`src/rtl/hz_pkg.sv`:
```
// Shared encodings for the pipeline hazard controller.
//   FWD_* : EX operand forwarding mux selects.
//   hz_state_e : hazard FSM states, visible on hz_state of hazard_ctrl_unit.
package hz_pkg;

  localparam logic [1:0] FWD_RF  = 2'b00;  // operand from register file
  localparam logic [1:0] FWD_WB  = 2'b01;  // operand from WB write data
  localparam logic [1:0] FWD_MEM = 2'b10;  // operand from EX/MEM ALU result

  typedef enum logic [1:0] {
    ST_RUN      = 2'b00,
    ST_LU_STALL = 2'b01,
    ST_MEM_WAIT = 2'b10
  } hz_state_e;

endpackage

```
`src/rtl/hz_fwd_sel.sv`:
```
// Forwarding select for a single EX source operand.
// Ports:
//   ex_rs_i                    : source register of the EX instruction
//   mem_rd_i/mem_regwrite_i/mem_memread_i : producer currently in MEM
//   wb_rd_i/wb_regwrite_i      : producer currently in WB
//   sel_o                      : FWD_MEM / FWD_WB / FWD_RF
module hz_fwd_sel
  import hz_pkg::*;
#(
  parameter int REG_AW = 5
) (
  input  logic [REG_AW-1:0] ex_rs_i,
  input  logic [REG_AW-1:0] mem_rd_i,
  input  logic              mem_regwrite_i,
  input  logic              mem_memread_i,
  input  logic [REG_AW-1:0] wb_rd_i,
  input  logic              wb_regwrite_i,
  output logic [1:0]        sel_o
);

  logic mem_hit;
  logic wb_hit;

  // A load in MEM has no ALU result to forward; its data arrives from WB later.
  assign mem_hit = mem_regwrite_i && (mem_rd_i != '0) && (mem_rd_i == ex_rs_i)
                   && !mem_memread_i;
  assign wb_hit  = wb_regwrite_i && (wb_rd_i != '0) && (wb_rd_i == ex_rs_i);

  // The MEM producer is younger, so it wins a double match.
  always_comb begin
    sel_o = FWD_RF;
    if (mem_hit)     sel_o = FWD_MEM;
    else if (wb_hit) sel_o = FWD_WB;
  end

endmodule

```
`src/rtl/hazard_ctrl_unit.sv`:
```
// Centralised hazard controller for a 5-stage MIPS pipeline.
// Forwarding selects for every EX source, load-use interlock, taken-branch
// flush and a data-memory wait FSM with timeout. Priority each cycle:
// memory wait > branch flush > load-use.
// Ports:
//   clk, rst_n                  : clock, asynchronous active-low reset
//   id_rs/id_src_used           : ID instruction sources and their valids
//   ex_rs                       : EX instruction sources (forwarding)
//   ex_/mem_/wb_rd, *_regwrite  : destination regs and write enables
//   ex_memread, mem_memread     : load present in EX / MEM
//   br_taken                    : branch resolved taken in MEM
//   dmem_req, dmem_ack          : MEM stage data-memory handshake; the access
//                                 completes in the cycle where both are high
//   fwd_sel                     : 2 bits per source (hz_pkg FWD_*)
//   *_stall, *_bubble, *_flush  : pipeline register controls
//   mem_err                     : sticky memory-timeout flag
//   hz_state                    : registered FSM state (hz_pkg hz_state_e)
// Optional build macro HZ_PERF_EN adds perf_stall_cnt / perf_flush_cnt.
module hazard_ctrl_unit
  import hz_pkg::*;
#(
  parameter int NUM_SRC     = 2,
  parameter int REG_AW      = 5,
  parameter int BR_FLUSH    = 3,
  parameter int MEM_TIMEOUT = 16
) (
  input  logic                      clk,
  input  logic                      rst_n,
  input  logic [NUM_SRC*REG_AW-1:0] id_rs,
  input  logic [NUM_SRC-1:0]        id_src_used,
  input  logic [NUM_SRC*REG_AW-1:0] ex_rs,
  input  logic [REG_AW-1:0]         ex_rd,
  input  logic [REG_AW-1:0]         mem_rd,
  input  logic [REG_AW-1:0]         wb_rd,
  input  logic                      ex_regwrite,
  input  logic                      mem_regwrite,
  input  logic                      wb_regwrite,
  input  logic                      ex_memread,
  input  logic                      mem_memread,
  input  logic                      br_taken,
  input  logic                      dmem_req,
  input  logic                      dmem_ack,
  output logic [NUM_SRC*2-1:0]      fwd_sel,
  output logic                      pc_stall,
  output logic                      ifid_stall,
  output logic                      idex_stall,
  output logic                      exmem_stall,
  output logic                      idex_bubble,
  output logic                      memwb_bubble,
  output logic                      ifid_flush,
  output logic                      idex_flush,
  output logic                      exmem_flush,
  output logic                      mem_err,
`ifdef HZ_PERF_EN
  output logic [15:0]               perf_stall_cnt,
  output logic [15:0]               perf_flush_cnt,
`endif
  output logic [1:0]                hz_state
);

  localparam logic [7:0] TMO         = 8'(MEM_TIMEOUT);
  localparam logic       FLUSH_IDEX  = (BR_FLUSH >= 2);
  localparam logic       FLUSH_EXMEM = (BR_FLUSH >= 3);

  hz_state_e      state_q, state_d;
  logic [7:0]     cnt_q, cnt_d;
  logic           err_q, err_d;
  logic [NUM_SRC*2-1:0] fwd_c;

  logic lu_hit, mem_wait, mem_tmo;
  logic pc_stall_c, ifid_stall_c, idex_stall_c, exmem_stall_c;
  logic idex_bubble_c, memwb_bubble_c;
  logic ifid_flush_c, idex_flush_c, exmem_flush_c;

  for (genvar g = 0; g < NUM_SRC; g++) begin : g_fwd
    hz_fwd_sel #(.REG_AW(REG_AW)) u_fwd (
      .ex_rs_i        (ex_rs[g*REG_AW +: REG_AW]),
      .mem_rd_i       (mem_rd),
      .mem_regwrite_i (mem_regwrite),
      .mem_memread_i  (mem_memread),
      .wb_rd_i        (wb_rd),
      .wb_regwrite_i  (wb_regwrite),
      .sel_o          (fwd_c[2*g +: 2])
    );
  end

  always_comb begin
    lu_hit = 1'b0;
    for (int i = 0; i < NUM_SRC; i++) begin
      if (id_src_used[i] && (id_rs[i*REG_AW +: REG_AW] == ex_rd)) lu_hit = 1'b1;
    end
    lu_hit = lu_hit && ex_memread && ex_regwrite && (ex_rd != '0);
  end

  assign mem_wait = dmem_req && !dmem_ack && (cnt_q <  TMO);
  assign mem_tmo  = dmem_req && !dmem_ack && (cnt_q >= TMO);

  // Next state and controls. The state itself does not steer decisions: a
  // held pipeline is simply re-evaluated when the memory wait releases, and
  // LU_STALL cannot re-match because ID/EX now holds a bubble.
  always_comb begin
    state_d        = ST_RUN;
    cnt_d          = '0;
    err_d          = err_q;
    pc_stall_c     = 1'b0;
    ifid_stall_c   = 1'b0;
    idex_stall_c   = 1'b0;
    exmem_stall_c  = 1'b0;
    idex_bubble_c  = 1'b0;
    memwb_bubble_c = 1'b0;
    ifid_flush_c   = 1'b0;
    idex_flush_c   = 1'b0;
    exmem_flush_c  = 1'b0;
    if (mem_wait) begin
      state_d        = ST_MEM_WAIT;
      cnt_d          = cnt_q + 8'd1;
      pc_stall_c     = 1'b1;
      ifid_stall_c   = 1'b1;
      idex_stall_c   = 1'b1;
      exmem_stall_c  = 1'b1;
      memwb_bubble_c = 1'b1;
    end else begin
      // A timeout releases exactly like an ack, only flagging the error.
      if (mem_tmo) err_d = 1'b1;
      if (br_taken) begin
        ifid_flush_c  = 1'b1;
        idex_flush_c  = FLUSH_IDEX;
        exmem_flush_c = FLUSH_EXMEM;
      end else if (lu_hit) begin
        state_d       = ST_LU_STALL;
        pc_stall_c    = 1'b1;
        ifid_stall_c  = 1'b1;
        idex_bubble_c = 1'b1;
      end
    end
  end

  always_ff @(posedge clk or negedge rst_n) begin
    if (!rst_n) begin
      state_q <= ST_RUN;
      cnt_q   <= '0;
      err_q   <= 1'b0;
    end else begin
      state_q <= state_d;
      cnt_q   <= cnt_d;
      err_q   <= err_d;
    end
  end

  // Controls are held inactive for as long as reset is asserted.
  assign fwd_sel      = rst_n ? fwd_c : '0;
  assign pc_stall     = rst_n & pc_stall_c;
  assign ifid_stall   = rst_n & ifid_stall_c;
  assign idex_stall   = rst_n & idex_stall_c;
  assign exmem_stall  = rst_n & exmem_stall_c;
  assign idex_bubble  = rst_n & idex_bubble_c;
  assign memwb_bubble = rst_n & memwb_bubble_c;
  assign ifid_flush   = rst_n & ifid_flush_c;
  assign idex_flush   = rst_n & idex_flush_c;
  assign exmem_flush  = rst_n & exmem_flush_c;
  assign mem_err      = err_q;
  assign hz_state     = state_q;

`ifdef HZ_PERF_EN
  logic [15:0] perf_stall_q, perf_flush_q;

  always_ff @(posedge clk or negedge rst_n) begin
    if (!rst_n) begin
      perf_stall_q <= '0;
      perf_flush_q <= '0;
    end else begin
      if (pc_stall && (perf_stall_q != 16'hFFFF))   perf_stall_q <= perf_stall_q + 16'd1;
      if (ifid_flush && (perf_flush_q != 16'hFFFF)) perf_flush_q <= perf_flush_q + 16'd1;
    end
  end

  assign perf_stall_cnt = perf_stall_q;
  assign perf_flush_cnt = perf_flush_q;
`endif

endmodule

```
`config.mk`:
```
export PLATFORM = asap7
export DESIGN_NAME = hazard_ctrl_unit
export DESIGN_NICKNAME = d
export VERILOG_FILES = /design/src/rtl/hz_pkg.sv /design/src/rtl/hz_fwd_sel.sv /design/src/rtl/hazard_ctrl_unit.sv
export SDC_FILE = /design/constraint.sdc
export NUM_CORES = 1
export LEC_CHECK = 0
export BUFFER_PORTS_ARGS = -buffer_cell BUFx2_ASAP7_75t_R
export CORE_UTILIZATION = 41
export CORNER = BC
export CTS_CLUSTER_SIZE = 16
export DETAILED_ROUTE_END_ITERATION = 7
export GPL_TIMING_DRIVEN = 0
export PLACE_DENSITY = 0.82
export REMOVE_ABC_BUFFERS = 1
export SLEW_MARGIN = 10
export SYNTH_ARGS = -nofsm -noshare
export SYNTH_HDL_FRONTEND = slang
export SYNTH_HIERARCHICAL = 1
export SYNTH_MINIMUM_KEEP_SIZE = 0
export SYNTH_SLANG_ARGS = --single-unit
export TNS_END_PERCENT = 50
```
`constraint.sdc`:
```
# times in ps, capacitances in fF
create_clock -name clk -period 130 [get_ports clk]
set_input_delay 19.5 -clock clk [delete_from_list [all_inputs] [get_ports clk]]
set_output_delay 19.5 -clock clk [all_outputs]
set_load 2 [all_outputs]
```
Yosys cells after proc, flatten, opt, wreduce, memory -nomap -nowiden:

Index checks and enable logic that the tools add are counted.
Widths: inputs -> output; s select.

* flip-flop bits (word level): 11
* bits of input ports: 47
* output and inout port bits: 16
* logic and storage cells: 57

* $add $sub $neg: 1
* magnitude comparators: 2
* equal/unequal tests: 6
* multiplexer cells: 18
* bitwise gates (word level): 5
* reductions and logical operators: 22

Operators by type and width (count)
* $eq 5x5->1: 6
* $logic_and 1x1->1: 16
* $reduce_bool 5->1: 3
* $mux 1: 13
* $add 8x1->8 const B: 1
* $ge 8x5->1 const B: 1
* $lt 8x5->1 const B: 1
* $mux 8: 1
* $mux 2: 3
* $and 1x1->1: 4
* $mux 4: 1
* $logic_not 1->1: 2
* $reduce_and 2->1: 1
* $not 1->1: 1

Depth between registers and ports, before layout:

Gate-level depths: netlist of the first run.

* depth in word-level cells: 11
* depth in mapped cells: 6
* gate-level depth less buffers: 5

Cells and area by module:

Netlist of the first run, hierarchy kept.

Modules (own cells, without submodules)
* hazard_ctrl_unit: instances 1, cells each 60, area each 8.238 µm², seq. area each 3.033 µm²
* hz_fwd_sel: instances 2, cells each 25, area each 2.697 µm², seq. area each 0.000 µm²

Worst setup path before layout of the first run:

No wires, ideal clock.

* path kind: reg2out
* start point: register cnt_q[4]
* end point: output port pc_stall
* arrival: 138.3 ps
* data required time: 110.5 ps
* path slack: -27.8 ps
* stages on the path, launching flop included: 7
* buffers on the path: 1
* path through: DFFASRHQNx1 -> INVx1 -> OR3x1 -> INVx2 -> AND2x4 -> AO21x2 -> BUFx2

* word-level cells in the longest chain between the ends: 4

RTL lines
* start: declaration: line hazard_ctrl_unit.sv:66 `logic [7:0] cnt_q, cnt_d;`
* start signal: assignment: line hazard_ctrl_unit.sv:145 `cnt_q <= cnt_d;`
* $lt 8x5->1: line hazard_ctrl_unit.sv:95 `assign mem_wait = dmem_req && !dmem_ack && (cnt_q < TMO);`
* $logic_and 1x1->1: line hazard_ctrl_unit.sv:95
* $mux 1
* $and 1x1->1
* end: declaration: line hazard_ctrl_unit.sv:44 `output logic pc_stall,`

Every way passes these cells.

Worst setup path in the final report of the first run:

* start point: register cnt_q[4]
* end point: output port ifid_stall

* word-level cells in the longest chain between the ends: 4

RTL lines
* $lt 8x5->1: line hazard_ctrl_unit.sv:95
* $logic_and 1x1->1: line hazard_ctrl_unit.sv:95
* $mux 1: line hazard_ctrl_unit.sv:114 `if (mem_wait) begin`
* $and 1x1->1: line hazard_ctrl_unit.sv:153 `assign ifid_stall = rst_n & ifid_stall_c;`
* end: declaration: line hazard_ctrl_unit.sv:45 `output logic ifid_stall,`

Every way passes these cells.

==> results.py, run 1 <==
metrics = {
    "outcome": {
        "outcome": "finished with violations",
        "violations": "setup timing",
    },
    "detailed_routing": {
        "initialDrtViolationCount": 9,
        "route.detailed.drc": 0,
        "drtPass1Iterations": 2,
        "wire_per_inst_um": 1.44,
        "via_per_inst": 5.28,
        "drtAntennaViolNets": 0,
        "via_count": 1177,
        "wl_um": 322,
    },
    "sta": {
        "rsz0062_at_grt": "yes",
        "finalCritPeriodShare_pct": 133,
        "max_freq_mhz": 5770,
        "worstMarginPinSlew_ps": 33.6,
        "finClkSkew_ps": 1.32,
        "finalSetupViolations": 17,
        "hold_violations": 0,
        "setup_tns_ps": -490,
        "maxSlewViolCount": 0,
        "worst_slew_margin_rel_pct": 89.5,
        "finalCriticalPeriod_ps": 173,
        "setup_slack_ps": -43.4,
    },
    "pwr": {
        "peakVddDrop_mv": 7.16,
        "p_per_area_nw_per_um2": 13400,
        "total_power_mw": 0.272,
        "p_leak_nw": 13.1,
    },
    "setup_path": {
        "arrival_ps": 154,
        "critPathCaptureType": "output pin",
        "crit_fanout": 4,
        "criticalPathCategory": "reg -> out",
        "start_kind": "flip-flop",
        "cp_data_required_time_ps": 111,
    },
    "synthesis": {
        "synth_warnings": 34,
        "yosys.area.top_type": "DFFASRHQNx1",
        "synthTopCellsByArea": "DFFASRHQNx1 (22%), XNOR2x2 (20%), XOR2x2 (11%), AND2x2 (6.4%), AND3x1 (4.5%)",
        "synth_top_cell_area_share_pct": 22.2,
        "syn_area_um2": 13.6,
        "netlist_instances": 110,
        "synth_area_per_cell_um2": 0.124,
        "synth_cell_types": 25,
        "ys_ff_latch": 8,
        "yosysSeqAreaShare_pct": 22.2,
    },
    "placement": {
        "placed_cells": 214,
        "dpl.hpwl_um": 284,
        "port_buffers": 62,
        "place_congestion": 0.525,
        "placed_area_um2": 19.2,
    },
    "grt": {
        "grt_first_pass_wirelength_um": 548,
        "grt_max_degree": 10,
        "gr-total-overflow": 0,
        "m3_usage_pct": 15.3,
        "grt_usage_pct": 7.18,
        "grt_pass1_vias": 1315,
        "use_m2_pct": 12.0,
        "use_m4_pct": 4.55,
        "top_usage_layer": "M3",
    },
    "floorplan": {
        "die_h_um": 7.77,
        "die_w_um": 7.77,
        "start_util_pct": 42.0,
        "die_area_um2": 60.3,
        "fp.coreArea_um2": 32.5,
        "boundaryPins": 63,
        "rows": 21,
    },
    "layout": {
        "stdcell_count": 223,
        "finalInstanceArea_um2": 20.3,
        "nFillCells": 187,
        "drive_gt1_share_pct": 63.0,
        "syn_to_final_growth_pct": 49.2,
        "diodes": 0,
        "nNetsFinal": 230,
    },
    "run": {
        "maxCapViolCount": 0,
    },
    "worst_hold_path": {
        "worst_hold_path_type": "in -> reg",
    },
    "cts": {
        "clk_pin_slew_ps": 11,
        "cts_tree": "built",
        "htreeDepth": 1,
        "clk_latency_ps": 27,
        "cts.path.max_buffers": 2,
        "clock-sinks": 8,
        "cts_root_buf": "BUFx2",
        "cts_buffers": 3,
    },
}
## where the power goes
part | switching [mW] | internal (mW) | leakage (nW)
Clock | 0.0291 | 0.0308 | 0.130
Combinational | 0.0561 | 0.0947 | 12.1
Sequential | 0.00162 | 0.0599 | 0.848
## critical path, stage by stage (launching register included)
cell and delay [ps]:
DFFASRHQNx1 42, INVx1 7, OR3x2 27, INVx3 7, AND2x4 15, AO21x2 13
BUFx3 14
## final timing paths
kind / start / end / slack, ps / cells after the start
max: cnt_q[4]$_DFF_PN0_ / ifid_stall / -43 / 6
min: dmem_ack / mem_err$_DFFE_PN0P_ / 9 / 3
max reg2reg: cnt_q[4]$_DFF_PN0_ / cnt_q[3]$_DFF_PN0_ / -10 / 6
min reg2reg: mem_err$_DFFE_PN0P_ / mem_err$_DFFE_PN0P_ / 38 / 1
max in group asynchronous: rst_n / mem_err$_DFFE_PN0P_ / 104 / 2
min in group asynchronous: rst_n / cnt_q[2]$_DFF_PN0_ / 11 / 2
## synthesized netlist by cell type
cell type     n
AND2x2       10
NOR2x1        1
OR3x1         5
OAI21x1       1
AO21x2        1
AND2x4        1
XNOR2x2      17
TIEHIx1       1
AND4x2        1
OR5x1         1
BUFx2         7
AND3x2        1
AND4x1        5
AO32x1        1
AND3x1        7
XOR2x2        9
XNOR2x1       1
NAND2x1       2
DFFASRHQNx1   8
INVx2         1
AOI21x1       4
AO21x1        4
OR4x1         6
OR2x2         1
INVx1        14
## cells in the final DEF, fill, tap and decap left out
cell,Yosys,final
BUFx4f,0,3
OR2x2,1,1
AO21x1,4,4
AND4x1,5,5
AND4x2,1,1
NOR2x1,1,1
OAI21x1,1,1
OR5x1,1,1
BUFx2,7,52
BUFx3,0,14
INVx3,0,1
AOI21x1,4,4
AO21x2,1,1
INVx1,14,14
AND3x2,1,1
AND2x4,1,1
OR3x2,0,1
OR4x1,6,6
AND3x1,7,7
AO32x1,1,1
XOR2x2,9,9
XNOR2x2,17,17
OR3x1,5,4
AND2x2,10,10
NAND2x1,2,2
XNOR2x1,1,1
BUFx6f,0,2
DFFASRHQNx1,8,8
TIEHIx1,1,8
## final cells by class
cell class,instances,area [um^2],share of cell area (%)
Multi-Input combinational cell,79,9.39,46.2
Timing Repair Buffer,68,5.44,26.7
Sequential cell,8,3.03,14.9
Tap cell,42,1.22,6.02
Inverter,15,0.685,3.37
Tie cell,8,0.350,1.72
Clock buffer,3,0.219,1.08
## flip-flops by register name, indices dropped and copies added (netlist names)
name and cells:
cnt_q 5, hz_state 2, mem_err 1
## metrics by stage
| step | utilization (%) | setup WS [ps] | hold slack, ps |
|---|---|---|---|
| 2_1_floorplan | - | -17.5 | 2.60 |
| 3_3_place_gp | 59.1 | -35.0 | 24.2 |
| 3_5_place_dp | 59.1 | -35.2 | 24.2 |
| 4_1_cts | 61.5 | -44.3 | 8.03 |
| 5_1_grt | 62.7 | -50.4 | 7.97 |
| 6_report | 62.7 | -43.4 | 8.76 |
## cells by family after synthesis
| group | after synthesis | synth area share (%) |
|---|---|---|
| other | 1 | 0.321 |
| xor gates and xnor gates | 27 | 31.9 |
| and+or+nand+nor | 41 | 28.4 |
| buffers and inverters | 22 | 8.66 |
| DFF | 8 | 22.2 |
| AOI/OAI and AO/OA | 11 | 8.45 |
## layer usage
layer	up-vias	routed length, um
M3	85	160
M7	-	0
M6	0	0
M4	32	46
M5	0	22
M1	493	-
M2	567	93
## repair_timing
item | in CTS | in global routing
hold buffers | 1 | 0
hold endpoints to repair | 8 | 0
setup buffers | 2 | 3
cloned | 0 | 0
pin swaps | 9 | 2
endpoints found under the setup margin | 15 | 17
gates resized for setup | 18 | 4
Note: power is estimated with default switching activity, not from simulation.
==> inputs of run 2 (changes only) <==
- ABC_AREA: unset -> 1
- CORE_UTILIZATION: 41 -> 42
- PLACE_DENSITY: 0.82 -> 0.79
==> results.py, run 2 <==
metrics = {
    "cts": {
        "clk_pin_slew_ps": 11,
        "clock-sinks": 8,
        "cts_root_buf": "BUFx2",
        "cts_tree": "built",
        "htreeDepth": 1,
        "cts.path.max_buffers": 2,
        "clk_latency_ps": 27,
        "cts_buffers": 3,
    },
    "setup_path": {
        "crit_path_max_incr_delay_ps": 48,
        "crit_family": "flip-flops",
        "r2r_end": "cnt_q[3]$_DFF_PN0_",
        "cp-endpoint": "idex_bubble",
        "start_kind": "flip-flop",
        "r2r_slack_ps": 0.05,
        "criticalPathCategory": "reg -> out",
        "cp_slowest_cell": "DFFASRHQNx1",
        "path_cells": "AND2x4 -> BUFx4f -> NOR3x1 -> BUFx3",
        "crit_fanout": 5,
        "cp_data_required_time_ps": 111,
        "reg2regPathDepth": 4,
        "worst-path-stages": 4,
        "arrival_ps": 139,
        "critPathLaunch": "cnt_q[4]$_DFF_PN0_",
        "crit_buf_inv": 2,
        "critPathCaptureType": "output pin",
        "r2r_start": "cnt_q[0]$_DFF_PN0_",
    },
    "placement": {
        "dpl.hpwl_um": 302,
        "port_buffers": 62,
        "placed_cells": 249,
        "dp_slack_ps": -26.0,
        "place_congestion": 0.541,
    },
    "synthesis": {
        "synthTopCellsByArea": "DFFASRHQNx1 (17%), XNOR2x1 (14%), NOR2x1 (9.5%), NAND2x1 (8.0%), XNOR2x2 (7.4%)",
        "synth_warnings": 34,
        "synth_compound_area_share_pct": 7.78,
        "netlist_instances": 141,
        "synth_comb_area_leader": "simple AND/OR/NAND/NOR gates",
        "synthAdderAreaFrac_pct": 0,
        "syn_area_um2": 17.4,
        "synth_area_per_cell_um2": 0.124,
        "synth_most_common_cell": "NOR2x1",
        "yosys.area_share.simple_pct": 40.6,
        "synth_top_flop_cell": "DFFASRHQNx1",
        "yosysSeqAreaShare_pct": 17.4,
        "synth_cell_types": 26,
        "postSynth.asyncResetShare_pct": 100,
        "yosys-top-cells-count": "NOR2x1 (19), INVx1 (18), NAND2x1 (16)",
        "synth_xor_xnor_area_share_pct": 25.4,
        "yosys.area.top_type": "DFFASRHQNx1",
        "ys_ff_latch": 8,
        "synth_top_cell_area_share_pct": 17.4,
    },
    "floorplan": {
        "start_util_pct": 44.1,
        "rows": 23,
        "die_h_um": 8.44,
        "die_area_um2": 71.3,
        "die_w_um": 8.44,
        "boundaryPins": 63,
        "fp.coreArea_um2": 39.6,
    },
    "detailed_routing": {
        "via_count": 1320,
        "highest_layer": "M5",
        "wire_per_inst_um": 1.41,
        "drtAntennaViolNets": 0,
        "initialDrtViolationCount": 3,
        "via_per_inst": 5.10,
        "route.detailed.drc": 0,
        "wl_um": 365,
        "m3_length_um": 177,
        "dr_wl_m4_um": 35,
        "wl_m2_um": 118,
        "drtPass1Iterations": 2,
    },
    "sta": {
        "finClkSkew_ps": 1.13,
        "setup_slack_ps": -28.5,
        "finalCritPeriodShare_pct": 122,
        "finalSetupViolations": 13,
        "hold_violations": 0,
        "max_freq_mhz": 6310,
        "worst_slew_margin_rel_pct": 90.3,
        "rsz0062_at_grt": "yes",
        "setup_tns_ps": -262,
        "finalCriticalPeriod_ps": 159,
        "fin_hold_ws_ps": 11.5,
        "worstMarginPinSlew_ps": 31.0,
        "maxSlewViolCount": 0,
    },
    "pwr": {
        "power.share.clock_pct": 19.1,
        "switching_share_pct": 39.2,
        "switching_power_mw": 0.126,
        "total_power_mw": 0.321,
        "p_per_area_nw_per_um2": 12500,
        "p_leak_nw": 16.4,
        "combPwrFrac_pct": 63.0,
        "seqPwrFrac_pct": 17.9,
        "p_int_mw": 0.195,
        "peakVddDrop_mv": 4.62,
    },
    "layout": {
        "largest_register_ffs": 5,
        "stdcell_count": 259,
        "drive_gt1_share_pct": 50.2,
        "register_area_um2": 3.03,
        "multi_input_area_um2": 13.1,
        "diodes": 0,
        "largest-register": "cnt_q",
        "nNetsFinal": 262,
        "layout_commonest_cell": "BUFx2",
        "layout_common_cells": "BUFx2 (42), INVx1 (18), NOR2x1 (18)",
        "syn_to_final_growth_pct": 47.2,
        "nFillCells": 232,
    },
    "grt": {
        "grt_usage_pct": 6.87,
        "grt_max_degree": 9,
        "grt_pass1_vias": 1431,
        "gr-total-overflow": 0,
        "grt_first_pass_wirelength_um": 613,
    },
    "outcome": {
        "violations": "setup timing",
        "outcome": "finished with violations",
    },
    "run": {
        "maxCapViolCount": 0,
    },
    "worst_hold_path": {
        "worst_hold_path_type": "in -> async",
    },
}
[run 2: power groups by stage]
stage	clock, mW	combinational [mW]	sequential [mW]
after floorplan	0	0.109	0.0584
after global placement	0	0.175	0.0586
after detailed placement	0	0.176	0.0586
after CTS	0.0616	0.200	0.0575
after global routing	0.0648	0.210	0.0575
final	0.0611	0.202	0.0575
[run 2: area by class of cell]
| type | instances | share of cell area (%) |
|---|---|---|
| Timing Repair Buffer | 69 | 26.0 |
| Tap cell | 46 | 5.23 |
| Tie cell | 8 | 1.36 |
| Clock buffer | 3 | 0.852 |
| Inverter | 21 | 3.86 |
| Sequential cell | 8 | 11.8 |
| Multi-Input combinational cell | 104 | 50.9 |
[run 2: kinds of logic (layout without fill, tap and decap cells)]
family / after synthesis / in the layout
simple gates: 66 / 66
compound gates: 12 / 12
flops: 8 / 8
other cells: 1 / 8
buf+inv: 28 / 93
xor+xnor: 26 / 26
[run 2: stage by stage]
stage	area (um^2)	utilization (%)
CTS	25.3	64.0
global placement	23.1	58.4
floorplan	17.2	-
detailed placement	23.1	58.4
global route	25.7	64.8
finish	25.7	64.8
[run 2: worst min path at each step]
| stage | startpoint | end | slack, ps |
|---|---|---|---|
| finish | rst_n | cnt_q[4]$_DFF_PN0_ | 12 |
| global placement | rst_n | hz_state[0]$_DFF_PN0_ | 24 |
| CTS | rst_n | cnt_q[4]$_DFF_PN0_ | 11 |
| floorplan | rst_n | cnt_q[0]$_DFF_PN0_ | 3 |
| detailed placement | rst_n | cnt_q[4]$_DFF_PN0_ | 24 |
| global route | rst_n | hz_state[0]$_DFF_PN0_ | 12 |
[run 2: metal layers]
metal / track usage, % / vias to the layer above
M7: 0 / -
M6: 0 / 0
M5: 3.09 / 0
M4: 3.06 / 32
M3: 14.6 / 85
M2: 12.8 / 671
M1: - / 532
[run 2: what timing repair did]
action / 4_1_cts / 5_1_grt
hold endpoints to repair: 8 / 0
setup endpoints to repair: 14 / 15
gates resized for setup: 48 / 9
setup buffers: 5 / 1
pin swaps: 24 / 8
hold buffers: 1 / 0
==> inputs of run 3 (changes only) <==
- CELL_PAD_IN_SITES_DETAIL_PLACEMENT: unset -> 1
- CELL_PAD_IN_SITES_GLOBAL_PLACEMENT: unset -> 1
- CORE_UTILIZATION: 42 -> 32
- PLACE_DENSITY: 0.79 -> 0.81
- RECOVER_POWER: unset -> 25
==> results.py, run 3 (synthesized netlist as in run 2, its figures left out) <==
metrics = {
    "outcome": {
        "outcome": "finished with violations",
        "violations": "setup timing",
    },
    "detailed_routing": {
        "route.detailed.drc": 0,
        "via_count": 1333,
        "initialDrtViolationCount": 6,
        "wl_um": 401,
        "wire_per_inst_um": 1.50,
        "drtPass1Iterations": 3,
        "via_per_inst": 4.97,
        "drtAntennaViolNets": 0,
    },
    "setup_path": {
        "crit_family": "flip-flops",
        "path_cells": "AND2x4 -> INVx4 -> AND3x4 -> BUFx6f",
        "critPathCaptureType": "output pin",
        "start_kind": "flip-flop",
        "criticalPathCategory": "reg -> out",
        "r2r_start": "cnt_q[0]$_DFF_PN0_",
        "cp_slowest_cell": "DFFASRHQNx1",
        "arrival_ps": 133,
        "cp_data_required_time_ps": 111,
        "crit_buf_inv": 2,
        "crit_fanout": 3,
        "reg2regPathDepth": 4,
        "critPathLaunch": "cnt_q[4]$_DFF_PN0_",
        "r2r_end": "cnt_q[3]$_DFF_PN0_",
        "crit_path_max_incr_delay_ps": 44,
        "r2r_slack_ps": 1,
    },
    "worst_hold_path": {
        "worst_hold_path_type": "in -> async",
    },
    "placement": {
        "place_congestion": 0.505,
        "dpl.hpwl_um": 347,
        "placed_cells": 257,
        "port_buffers": 62,
    },
    "sta": {
        "max_freq_mhz": 6550,
        "rsz0062_at_grt": "yes",
        "finalCriticalPeriod_ps": 153,
        "maxSlewViolCount": 0,
        "worst_slew_margin_rel_pct": 90.7,
        "setup_tns_ps": -227,
        "finalSetupViolations": 13,
        "hold_violations": 0,
        "finalCritPeriodShare_pct": 117,
        "finClkSkew_ps": 1.13,
        "worstMarginPinSlew_ps": 29.7,
        "setup_slack_ps": -22.6,
    },
    "layout": {
        "diodes": 0,
        "drive_gt1_share_pct": 50.0,
        "nNetsFinal": 263,
        "syn_to_final_growth_pct": 48.7,
        "largest-register": "cnt_q",
        "largest_register_ffs": 5,
        "layout_commonest_cell": "BUFx2",
        "stdcell_count": 268,
        "layout_common_cells": "BUFx2 (42), INVx1 (18), NOR2x1 (18)",
        "nFillCells": 377,
    },
    "run": {
        "maxCapViolCount": 0,
    },
    "grt": {
        "grt_first_pass_wirelength_um": 657,
        "gr-total-overflow": 0,
        "grt_max_degree": 9,
        "grt_pass1_vias": 1460,
        "grt_usage_pct": 5.85,
    },
    "cts": {
        "cts_buffers": 3,
        "clk_latency_ps": 27,
        "cts_tree": "built",
        "htreeDepth": 1,
        "clk_pin_slew_ps": 11,
        "cts_root_buf": "BUFx2",
        "cts.path.max_buffers": 2,
        "clock-sinks": 8,
    },
    "floorplan": {
        "fp.coreArea_um2": 53.5,
        "start_util_pct": 32.6,
        "boundaryPins": 63,
        "die_h_um": 9.38,
        "die_w_um": 9.38,
        "die_area_um2": 88.0,
        "rows": 27,
    },
    "pwr": {
        "power.share.clock_pct": 19.0,
        "switching_power_mw": 0.127,
        "switching_share_pct": 39.4,
        "p_per_area_nw_per_um2": 12400,
        "seqPwrFrac_pct": 17.9,
        "p_int_mw": 0.195,
        "combPwrFrac_pct": 63.1,
        "peakVddDrop_mv": 2.23,
        "p_leak_nw": 16.4,
    },
}
-- run 3: routing by layer --
layer / vias to the layer above / wire (um) / track usage [%]
M6: 0 / 0 / 0
M5: 0 / 26 / 2.55
M1: 530 / - / -
M2: 694 / 133 / 10.9
M4: 27 / 38 / 2.58
M3: 82 / 202 / 12.4
M7: - / 0 / 0
-- run 3: worst register-to-register path, stage delays in order (launching register included) --
cell and delay (ps):
DFFASRHQNx1 49, NOR2x1 17, AND2x2 20, NAND2x1 11, AND3x1 19
-- run 3: area by class of cell --
class / instances / area, um^2 / share of cell area [%]
Tie cell: 8 / 0.350 / 1.35
Inverter: 21 / 0.991 / 3.82
Timing Repair Buffer: 70 / 6.72 / 25.9
Multi-Input combinational cell: 104 / 13.0 / 50.3
Clock buffer: 3 / 0.219 / 0.843
Tap cell: 54 / 1.57 / 6.07
Sequential cell: 8 / 3.03 / 11.7
-- run 3: power groups by stage --
stage / Clock [mW] / Sequential, mW / Combinational, mW
global route: 0.0653 / 0.0574 / 0.210
detailed placement: 0 / 0.0586 / 0.177
floorplan: 0 / 0.0584 / 0.109
finish: 0.0610 / 0.0574 / 0.203
CTS: 0.0621 / 0.0574 / 0.198
global placement: 0 / 0.0586 / 0.175
-- run 3: repair_timing --
action                                  CTS  global route
cloned                                    0             0
endpoints found under the setup margin   14            14
pin swaps                                26            14
endpoints found under the hold margin     8             0
setup buffers                             6             1
hold buffers                              1             0
gates resized for setup                  46            12
-- run 3: worst max-delay path by stage --
stage	endpoint	slack [ps]	cells after the start
finish	exmem_flush	-23	4
CTS	exmem_flush	-25	4
detailed placement	fwd_sel[0]	-26	8
global placement	fwd_sel[0]	-26	8
global route	ifid_flush	-26	4
floorplan	exmem_flush	0.9	3
-- run 3: through the flow --
step | total power [mW] | hold WS [ps] | instance area (um^2) | util [%] | setup WS, ps
floorplan | 0.168 | 2.60 | 17.2 | - | 0.854
global placement | 0.234 | 23.8 | 23.3 | 43.6 | -25.5
detailed placement | 0.236 | 24.1 | 23.3 | 43.6 | -26.4
CTS | 0.318 | 12.1 | 25.5 | 47.6 | -24.8
global route | 0.333 | 13.2 | 25.9 | 48.4 | -25.9
finish | 0.321 | 12.3 | 25.9 | 48.4 | -22.6
